[src/rtl/clk_en_pkg.sv]
// clk_en_pkg: shared types and defaults for the
// multirate clock-enable scheduler.
package clk_en_pkg;

    typedef enum logic [1:0] {
        IDLE  = 2'd0,
        PRIME = 2'd1,
        RUN   = 2'd2,
        STOP  = 2'd3
    } state_t;

    localparam int SAM_DIV_DEF = 4;
    localparam int DEC_DEF     = 4;

endpackage

[src/rtl/mod_counter.sv]
// mod_counter: modulo-MOD counter with clear and
// increment; clear together with inc restarts at 1.
module mod_counter #(
    parameter int MOD = 4,
    parameter int W   = $clog2(MOD)
) (
    input  logic         clk,
    input  logic         reset,
    input  logic         inc,
    input  logic         clr,
    output logic [W-1:0] count,
    output logic         wrap
);

    assign wrap = inc && (count == W'(MOD - 1));

    // count state: clear has priority, and a clear that
    // coincides with inc counts the current cycle
    always_ff @(posedge clk) begin
        if (reset) begin
            count <= '0;
        end else if (clr) begin
            count <= inc ? W'(1) : '0;
        end else if (inc) begin
            count <= wrap ? '0 : count + W'(1);
        end
    end

endmodule

[src/rtl/clk_en_scheduler.sv]
// clk_en_scheduler: sample/symbol clock-enable strobes
// with start, prime, run, stop and resync sequencing.
module clk_en_scheduler
    import clk_en_pkg::*;
#(
    parameter int SAM_DIV = SAM_DIV_DEF,
    parameter int DEC     = DEC_DEF,
    parameter int PH_W    = $clog2(DEC)
) (
    input  logic            clk,
    input  logic            reset,
    input  logic            run,
    input  logic            sync,
    input  logic [PH_W-1:0] sym_phase_sel,
    output logic            sam_clk_en,
    output logic            sym_clk_en,
    output logic [PH_W-1:0] sam_phase,
    output logic            active,
    output logic            aligned
);

    localparam int CLK_W = $clog2(SAM_DIV);

    state_t            state;
    logic [CLK_W-1:0]  cnt_clk;
    logic [PH_W-1:0]   cnt_sam;
    logic              clk_inc;
    logic              clk_clr;
    logic              clk_wrap;
    logic              sam_inc;
    logic              sam_clr;
    logic              sam_wrap;
    logic              abort;
    logic              sync_ok;
    logic              sym_hit;

    // leaving PRIME on run low drops the pending strobe
    assign abort   = (state == PRIME) && !run;
    assign sync_ok = sync && run &&
                     ((state == PRIME) || (state == RUN));

    // the start/resync cycle itself counts as divider tick 0
    assign clk_clr = (state == IDLE) || abort || sync_ok;
    assign clk_inc = (state == IDLE) ? run : !abort;

    assign sam_clr = clk_clr;
    assign sam_inc = clk_wrap && !sam_clr;

    assign sym_hit = clk_wrap &&
                     ((state == RUN) || (state == STOP)) &&
                     (cnt_sam == sym_phase_sel);

    mod_counter #(
        .MOD (SAM_DIV),
        .W   (CLK_W)
    ) u_clk_div (
        .clk   (clk),
        .reset (reset),
        .inc   (clk_inc),
        .clr   (clk_clr),
        .count (cnt_clk),
        .wrap  (clk_wrap)
    );

    mod_counter #(
        .MOD (DEC),
        .W   (PH_W)
    ) u_sam_cnt (
        .clk   (clk),
        .reset (reset),
        .inc   (sam_inc),
        .clr   (sam_clr),
        .count (cnt_sam),
        .wrap  (sam_wrap)
    );

    // sequencing FSM with registered strobes and status
    always_ff @(posedge clk) begin
        if (reset) begin
            state      <= IDLE;
            sam_clk_en <= 1'b0;
            sym_clk_en <= 1'b0;
            sam_phase  <= '0;
            active     <= 1'b0;
            aligned    <= 1'b0;
        end else begin
            sam_clk_en <= clk_wrap;
            sym_clk_en <= sym_hit;
            aligned    <= sync_ok;
            if (clk_wrap) begin
                sam_phase <= cnt_sam;
            end
            unique case (state)
                IDLE: begin
                    if (run) begin
                        state  <= PRIME;
                        active <= 1'b1;
                    end else begin
                        active <= 1'b0;
                    end
                end
                PRIME: begin
                    if (abort) begin
                        state  <= IDLE;
                        active <= 1'b0;
                    end else begin
                        active <= 1'b1;
                        if (sync_ok) begin
                            state <= PRIME;
                        end else if (sam_wrap) begin
                            state <= RUN;
                        end
                    end
                end
                RUN: begin
                    active <= 1'b1;
                    if (!run) begin
                        state <= STOP;
                    end else if (sync_ok) begin
                        state <= PRIME;
                    end
                end
                STOP: begin
                    if (run) begin
                        state  <= RUN;
                        active <= 1'b1;
                    end else if (sam_wrap) begin
                        state  <= IDLE;
                        active <= 1'b0;
                    end else begin
                        active <= 1'b1;
                    end
                end
            endcase
        end
    end

endmodule

[config.mk]
export PLATFORM = asap7
export DESIGN_NAME = clk_en_scheduler
export DESIGN_NICKNAME = d
export VERILOG_FILES = /design/src/rtl/clk_en_pkg.sv /design/src/rtl/mod_counter.sv /design/src/rtl/clk_en_scheduler.sv
export SDC_FILE = /design/constraint.sdc
export NUM_CORES = 1
export LEC_CHECK = 0
export ABC_AREA = 1
export BUFFER_PORTS_ARGS = -buffer_cell BUFx2_ASAP7_75t_R
export CAP_MARGIN = 15
export CORE_MARGIN = 1
export CORE_UTILIZATION = 40
export CORNER = BC
export CTS_CLUSTER_DIAMETER = 5
export DETAILED_ROUTE_END_ITERATION = 8
export PLACE_DENSITY_LB_ADDON = 0.08
export SETUP_SLACK_MARGIN = 15.0
export SYNTH_ARGS = -nofsm -noshare
export SYNTH_HDL_FRONTEND = slang
export SYNTH_SLANG_ARGS = --single-unit
[constraint.sdc]
# times in ps, capacitances in fF
create_clock -name clk -period 170 [get_ports clk]
set_clock_uncertainty 10 [all_clocks]
set_input_delay 8.5 -clock clk [delete_from_list [all_inputs] [get_ports clk]]
set_output_delay 8.5 -clock clk [all_outputs]
set_load 2 [all_outputs]
==> impl_metrics.toml, run 1 <==
[run_status]
status = "finished, final reports clean"

[timing]
tightest_slew_ps = 35.0
finalHoldViolCount = 0
finalSetupTns_ps = 0
drv_slew = 0
fmax_mhz = 5930
post-route-min-period_ps = 169
rsz0062_at_grt = "true"
hold_ws_ps = 5.18
period_share = 0.993
relSlewSlack = 0.891
setup_viol = 0

[route]
vias = 701
drcViolationCount = 0
wl_per_cell_um = 1.11
ant_nets = 0
avgViaCountPerCell = 5.04
drtPass1Iterations = 3
drt_iter0_drc = 15
routed_wl_um = 154

[yosys]
synth_cells = 75
netlist_area_um2 = 9.71
avgSynthCellArea_um2 = 0.129
synth_nets = 81
yosys_warnings = 1
synth_cell_types = 22
synth-seq-cells = 12
ys_seq_area_frac = 0.360

[worst_setup_path]
cp_common_cell = "NOR2x2"
crit_fanout = 5
cp_num_buf_inv = 2
start_kind = "flop"
max_stage_delay_ps = 57
crit_path_end_kind = "flop"
cp_top_family = "flip-flops"
worstPathCellList = "INVx6 -> NOR2x2 -> NOR2x2 -> NAND3x2 -> AOI21x1 -> BUFx3 -> OAI21x1 -> NOR2x2"
worst_ep_arrival_time_ps = 184
crit_required_ps = 185
critPathKind = "flop to flop"
critPathSlowestCell = "DFFHQNx2"

[power_and_ir_drop]
p_leak_nw = 7.88
peakVddDrop_uv = 6110
power_density_nw_per_um2 = 22300

[hold_path]
hp-class = "input pin to flop"

[floorplan]
die_w_um = 6.93
initial_core_util = 0.435
design.portCount = 12
rows = 17
dieHeight_um = 6.93
coreArea_um2 = 22.3
die-area_um2 = 48.0

[cells_and_area]
final_cells = 139
layout_common_cells = "BUFx2, INVx1, BUFx3"
drive_gt1_frac = 0.486
layout_commonest_cell = "BUFx2"
fin_util = 0.585
fillers = 135
area_delta_synth_final_pct = 34.4
nets = 112
antenna_cells = 0
fin_area_um2 = 13.0

[placed_design]
dp_hpwl_um = 126
io_buffers = 11
place_area_um2 = 12.2
gp_congestion = 0.477
dp.cells = 128

[grt]
grt_overflow = 0
grt_max_degree = 8
grt_pass1_vias = 741
track_usage = 0.0453
grt_pass1_wl_um = 284

[flow_run]
drv_cap = 0

[clock_tree]
insertion_delay_ps = 31
cts_max_path_buffers = 2
clkTransAtPathRegs_ps = 18
cts_sinks = 12
htreeDepth = 1
cts_tree = "done"
clockRootBuffer = "BUFx2"
cts_buffers = 3
[what timing repair did]
item / CTS / global route
endpoints found under the hold margin: 4 / 0
gates resized for setup: 1 / 0
hold buffers: 5 / 0
setup buffers: 1 / 1
gates cloned: 0 / 0
setup endpoints to repair: 6 / 6
pin swaps: 8 / 2
[worst paths after layout]
kind / start / to / slack [ps] / cells past startpoint
worst max-delay path: state[1] / state[1] / 1 / 8
worst min-delay path: sync / state[0] / 5 / 4
worst max register to register: state[1] / state[1] / 1 / 8
worst min register to register: sam_phase[1] / sam_phase[1] / 39 / 3
[worst reg2reg max path: cells and delay by family, from the launching register on]
| kind | cells | stage delay (ps) |
|---|---|---|
| flops | 1 | 57 |
| simple gates | 4 | 46 |
| buf+inv | 2 | 29 |
| compound gates | 2 | 22 |
[through the flow]
step	worst slack (ps)	power, mW
after floorplan	-0.320	0.191
after global placement	-1.45	0.213
final	1.26	0.291
after detailed placement	-3.38	0.213
after global routing	-5.57	0.299
after CTS	1.03	0.290
[final cells by class]
cell class                      count  area (µm²)  share of cell area
Clock buffer                        4       0.335              0.0257
Inverter                           14       0.714              0.0547
Multi-Input combinational cell     48        5.35               0.410
Sequential cell                    12        3.53               0.270
Tap cell                           34       0.991              0.0760
Timing Repair Buffer               27        2.13               0.163
[synthesized netlist by cell type]
library cell / instances / area, µm²
AO22x1: 1 / 0.131
NOR2x2: 6 / 0.875
XOR2x2: 2 / 0.321
AND2x2: 3 / 0.262
AND5x1: 1 / 0.117
NAND3x2: 1 / 0.292
NOR2x1: 6 / 0.525
OA211x2: 3 / 0.350
OR4x1: 2 / 0.204
NAND2x1: 8 / 0.700
AOI21x1: 4 / 0.467
BUFx6f: 1 / 0.146
OR2x2: 1 / 0.0875
INVx1: 12 / 0.525
AO21x1: 4 / 0.350
INVx6: 1 / 0.117
DFFHQNx1: 12 / 3.50
AOI211x1: 1 / 0.175
OAI21x1: 1 / 0.117
AND3x1: 3 / 0.262
AO32x1: 1 / 0.117
INVx3: 1 / 0.0729
[report_power, final]
group	total (mW)	switching, mW	internal [mW]
clock	0.0759	0.0380	0.0379
sequential	0.125	0.00841	0.116
combinational	0.0902	0.0470	0.0432
total	0.291	0.0935	0.197
[state kept, by name, indices dropped and copies added, names as in the netlist]
| register | flops |
|---|---|
| sam_clk_en | 1 |
| sym_clk_en | 1 |
| active | 1 |
| state | 2 |
| u_sam_cnt.count | 2 |
| u_clk_div.count | 2 |
| aligned | 1 |
| sam_phase | 2 |
[logic make-up (layout without fill, tap and decap cells)]
group,Yosys count,count (layout),share of synthesized area
compound gates,15,15,0.176
xor+xnor,2,2,0.0330
buf+inv,15,45,0.0886
flops,12,12,0.360
simple gates,31,31,0.342
[per-layer routing]
metal / global-route usage / part of all wire / wire [µm]
M2: 0.0979 / 0.42 / 64
M3: 0.0858 / 0.47 / 73
M4: 0.0163 / 0.065 / 10
M5: 0.0219 / 0.045 / 7
M6: 0 / 0 / 0
M7: 0 / 0 / 0
(Power assumes the default switching activity.)
==> run 2: changes to the inputs <==
- CELL_PAD_IN_SITES_DETAIL_PLACEMENT: unset -> 1
- CELL_PAD_IN_SITES_GLOBAL_PLACEMENT: unset -> 2
- CORE_UTILIZATION: 40 -> 25
- CTS_CLUSTER_DIAMETER: 5 -> unset
==> run 2 against run 1 <==
Against the previous run: maximum frequency grew 0.70%; cell count grew 10%; clock-buffer cell count is the same; non-clock buffer count grew 4; register-to-register slack is essentially flat; global-route usage shrank 0.72 points; critical endpoint unchanged; largest cell class unchanged; highest routed layer unchanged.
==> impl_metrics.toml, run 2 (synthesis gave the netlist of run 1 again) <==
[clock_tree]
clkTransAtPathRegs_ps = 18
cts_tree = "done"
htreeDepth = 1
cts_buffers = 3
cts_max_path_buffers = 2
clockRootBuffer = "BUFx2"
cts_sinks = 12
insertion_delay_ps = 31

[worst_setup_path]
critPathKind = "flop to flop"
r2r_start = "state[1]"
crit_path_end_kind = "flop"
crit_required_ps = 185
crit_fanout = 6
worst_ep_arrival_time_ps = 183
crit_start = "state[1]"
start_kind = "flop"

[cells_and_area]
layout_commonest_cell = "BUFx2"
fin_util = 0.380
nets = 116
layout_common_cells = "BUFx2, BUFx3, INVx1"
area_delta_synth_final_pct = 43.1
antenna_cells = 0
drive_gt1_frac = 0.532
fin_area_um2 = 13.9

[power_and_ir_drop]
p_total_uw = 293
p_int_uw = 198
p_leak_nw = 8.78
p_comb_frac = 0.313
power_switching_uw = 95.2
power_density_nw_per_um2 = 21100
clock_power_share = 0.263
p_sw_frac = 0.325
peakVddDrop_uv = 3290
power_frac_seq = 0.425

[route]
ant_nets = 0
vias = 706
drtPass1Iterations = 2
drt_iter0_drc = 8
routed_wl_um = 181
wl_per_cell_um = 1.18
drcViolationCount = 0
avgViaCountPerCell = 4.61

[flow_run]
drv_cap = 0

[grt]
track_usage = 0.0381
grt_pass1_vias = 741
grt_pass1_wl_um = 316
grt_max_degree = 8
grt_overflow = 0

[hold_path]
hp-start = "sync"
hp-class = "input pin to flop"

[floorplan]
initial_core_util = 0.266
dieHeight_um = 8.23
die_w_um = 8.23
design.portCount = 12
die-area_um2 = 67.8
rows = 22
coreArea_um2 = 36.6

[timing]
finalHoldViolCount = 0
period_share = 0.986
layout_setup_ws_ps = 2.44
rsz0062_at_grt = "true"
post-route-min-period_ps = 168
drv_slew = 0
relSlewSlack = 0.886
fmax_mhz = 5970
setup_viol = 0
tightest_slew_ps = 36.6

[placed_design]
place_area_um2 = 12.5
dp_slack_ps = -4.96
gp_congestion = 0.474
dp_hpwl_um = 145
io_buffers = 11

[run_status]
status = "finished, final reports clean"
## run 2: layout make-up
type	instances	area, µm²
clock buffers	4	0.335
multi-input cells	48	5.47
flip-flops and latches	12	3.53
well taps	44	1.28
inverters	14	0.744
repair buffers	31	2.54
fillers	234	22.7
## run 2: power groups by stage
stage / combinational (mW) / clock [mW] / sequential, mW
finish: 0.0917 / 0.0771 / 0.125
global route: 0.0962 / 0.0824 / 0.125
CTS: 0.0917 / 0.0784 / 0.125
detailed placement: 0.0852 / 0 / 0.128
global placement: 0.0858 / 0 / 0.128
floorplan: 0.0636 / 0 / 0.128
## run 2: what timing repair did
item / 4_1_cts / 5_1_grt
resized for setup: 4 / 1
pin swaps: 4 / 3
hold buffers: 5 / 0
setup buffers: 4 / 1
hold endpoints to repair: 4 / 0
setup endpoints to repair: 6 / 8
## run 2: path summary, 6_finish.rpt
kind              cells past startpoint      endpoint  slack (ps)
setup reg to reg                      8      state[1]           2
hold reg to reg                       3  sam_phase[0]          39
setup / recovery                      8      state[1]           2
hold / removal                        4      state[0]           4
## run 2: layer usage
metal	routed length, µm	global-route usage
M7	0	0
M6	0	0
M5	6	0.0142
M4	9	0.0172
M3	84	0.0720
M2	81	0.0835
## run 2: critical path, cell delays in order, from the launching register on
cell,delay (ps)
DFFHQNx2,55
INVx6,10
NOR2x2,13
NOR2x2,14
NAND3x2,14
AOI21x1,13
NAND2x1,11
NOR2x1,12
NOR2x2,7
## run 2: through the flow
stage               cells  TNS, ps  hold slack (ps)
floorplan              75   -0.320            -6.77
global placement      139    -2.58             11.0
detailed placement    139    -5.12             11.1
CTS                   152        0             3.33
global route          153    -3.38             3.75
finish                153        0             3.87
==> run 3: changes to the inputs <==
- ABC_AREA: 1 -> unset
==> run 3 against run 2 <==
Against the previous run: power decreased by 30%; routed wire length decreased by 13%; utilization decreased by 2.9 points; clock-buffer cell count unchanged; critical path type unchanged; largest cell class unchanged.
==> impl_metrics.toml, run 3 <==
[run_status]
status = "finished, final reports clean"

[yosys]
ys_seq_area_frac = 0.409
avgSynthCellArea_um2 = 0.136
synthArstFlopShare = 0
synth_comb_area_leader = "compound AO/OA/AOI/OAI gates"
synth_top_area_frac = 0.409
synth_nets = 69
synth.largest_area_cell = "DFFHQNx1"
synth_most_common_cell = "DFFHQNx1"
synth_cells = 63
synth-seq-cells = 12
netlist_area_um2 = 8.56
synth_commonest_cells = "DFFHQNx1, INVx1, AO21x1, OA21x2, AND3x1"
synthSimpleGateAreaFrac = 0.174
yosys-top-cells-area = "DFFHQNx1, OA21x2, AO21x1"
synth_compound_area_frac = 0.204
yosys_warnings = 1
synth_cell_types = 23
synth_ff_type = "DFFHQNx1"
synthAdderAreaFrac = 0
synth-xor-area-share = 0.112

[placed_design]
dp_slack_ps = 8.90
dp.cells = 116
dp_hpwl_um = 116
gp_congestion = 0.460
io_buffers = 11

[worst_setup_path]
worst_ep_arrival_time_ps = 165
rrSetupSlack_ps = 18
crit_fanout = 5
ff2ff_path_depth = 5
r2r_end = "sam_phase[1]"
start_kind = "flop"
crit_required_ps = 184
crit_path_end_kind = "flop"
r2r_start = "u_clk_div.count[1]"
critPathKind = "flop to flop"

[grt]
grt_max_degree = 9
grt_pass1_vias = 620
grt_overflow = 0
track_usage = 0.0358
grt_pass1_wl_um = 263

[power_and_ir_drop]
p_leak_nw = 7.05
peakVddDrop_uv = 5530
p_total_uw = 207
power_density_nw_per_um2 = 18000

[timing]
post-route-min-period_ps = 152
relSlewSlack = 0.853
finalHoldViolCount = 0
fmax_mhz = 6600
setup_viol = 0
drv_slew = 0
layout_setup_ws_ps = 18.4
tightest_slew_ps = 47.2
rsz0062_at_grt = "false"
finalSetupTns_ps = 0
period_share = 0.892

[route]
routed_wl_um = 157
avgViaCountPerCell = 4.63
m2Wirelength_um = 65
dr_wl_m3_um = 72
drcViolationCount = 0
vias = 597
drt_iter0_drc = 16
ant_nets = 0
drtPass1Iterations = 2
wl_per_cell_um = 1.22
m4WireLength_um = 10

[floorplan]
die_w_um = 7.85
rows = 21
design.portCount = 12
coreArea_um2 = 32.8
die-area_um2 = 61.6
initial_core_util = 0.261
dieHeight_um = 7.85

[clock_tree]
clockRootBuffer = "BUFx2"
clkTransAtPathRegs_ps = 19
cts_sinks = 12
cts_tree = "done"
cts_max_path_buffers = 2
htreeDepth = 1
insertion_delay_ps = 31
cts_buffers = 3

[flow_run]
drv_cap = 0

[cells_and_area]
fillers = 206
final_cells = 129
multiInputGateArea_um2 = 4.21
antenna_cells = 0
layout_commonest_cell = "BUFx2"
layout_common_cells = "BUFx2, DFFHQNx1, INVx1"
drive_gt1_frac = 0.517
regArea_um2 = 3.50
nets = 94
area_delta_synth_final_pct = 34.4

[hold_path]
hp-start = "reset"
hold_path_end = "sam_clk_en"
holdPathStages = 4
hp-class = "input pin to flop"
[run 3: metal layers]
layer | share of wire | track usage
M2 | 0.41 | 0.0723
M3 | 0.46 | 0.0676
M4 | 0.064 | 0.0167
M5 | 0.064 | 0.0209
M6 | 0 | 0
M7 | 0 | 0
[run 3: worst max-delay path, cell delays in order (launching register included)]
cell,delay (ps)
DFFHQNx1,41
OR2x6,23
AO21x2,24
BUFx3,18
NAND2x1,7
OA211x2,20
[run 3: report_power, final]
part / internal [mW] / leakage [nW] / switching [mW]
sequential: 0.107 / 1.96 / 0.00169
combinational: 0.0117 / 4.87 / 0.00852
clock: 0.0379 / 0.217 / 0.0399
[run 3: worst max-delay path by stage]
stage	startpoint	endpoint	depth (start not counted)
after floorplan	u_clk_div.count[0]	u_sam_cnt.count[0]	5
after global placement	u_clk_div.count[1]	sam_phase[1]	5
after detailed placement	u_clk_div.count[1]	sam_phase[1]	5
after CTS	u_sam_cnt.count[1]	sym_clk_en	4
after global routing	u_sam_cnt.count[1]	sym_clk_en	4
final	u_clk_div.count[1]	sam_phase[1]	5
[run 3: final cells by class]
type	count	area share
well taps	42	0.106
flip-flops and latches	12	0.304
inverters	11	0.0431
repair buffers	23	0.151
clock buffers	4	0.0292
multi-input cells	37	0.366
[run 3: cells by family (layout without fill, tap and decap cells)]
family	after synthesis	after routing
simple gates	15	15
flops	12	12
compound gates	16	16
buf+inv	14	38
xor+xnor	6	6
[run 3: repair_timing]
action                                 CTS  global route
setup endpoints to repair                1             0
endpoints found under the hold margin    7             0
setup buffers                            1             0
hold buffers                             8             0
resized for setup                        1             0
[run 3: stage by stage]
step | hold slack, ps | util | instance area [µm²]
2_1_floorplan | -5.13 | - | 8.56
3_3_place_gp | 13.7 | 0.320 | 10.5
3_5_place_dp | 12.4 | 0.320 | 10.5
4_1_cts | 0.0676 | 0.351 | 11.5
5_1_grt | 0.270 | 0.351 | 11.5
6_report | 0.871 | 0.351 | 11.5
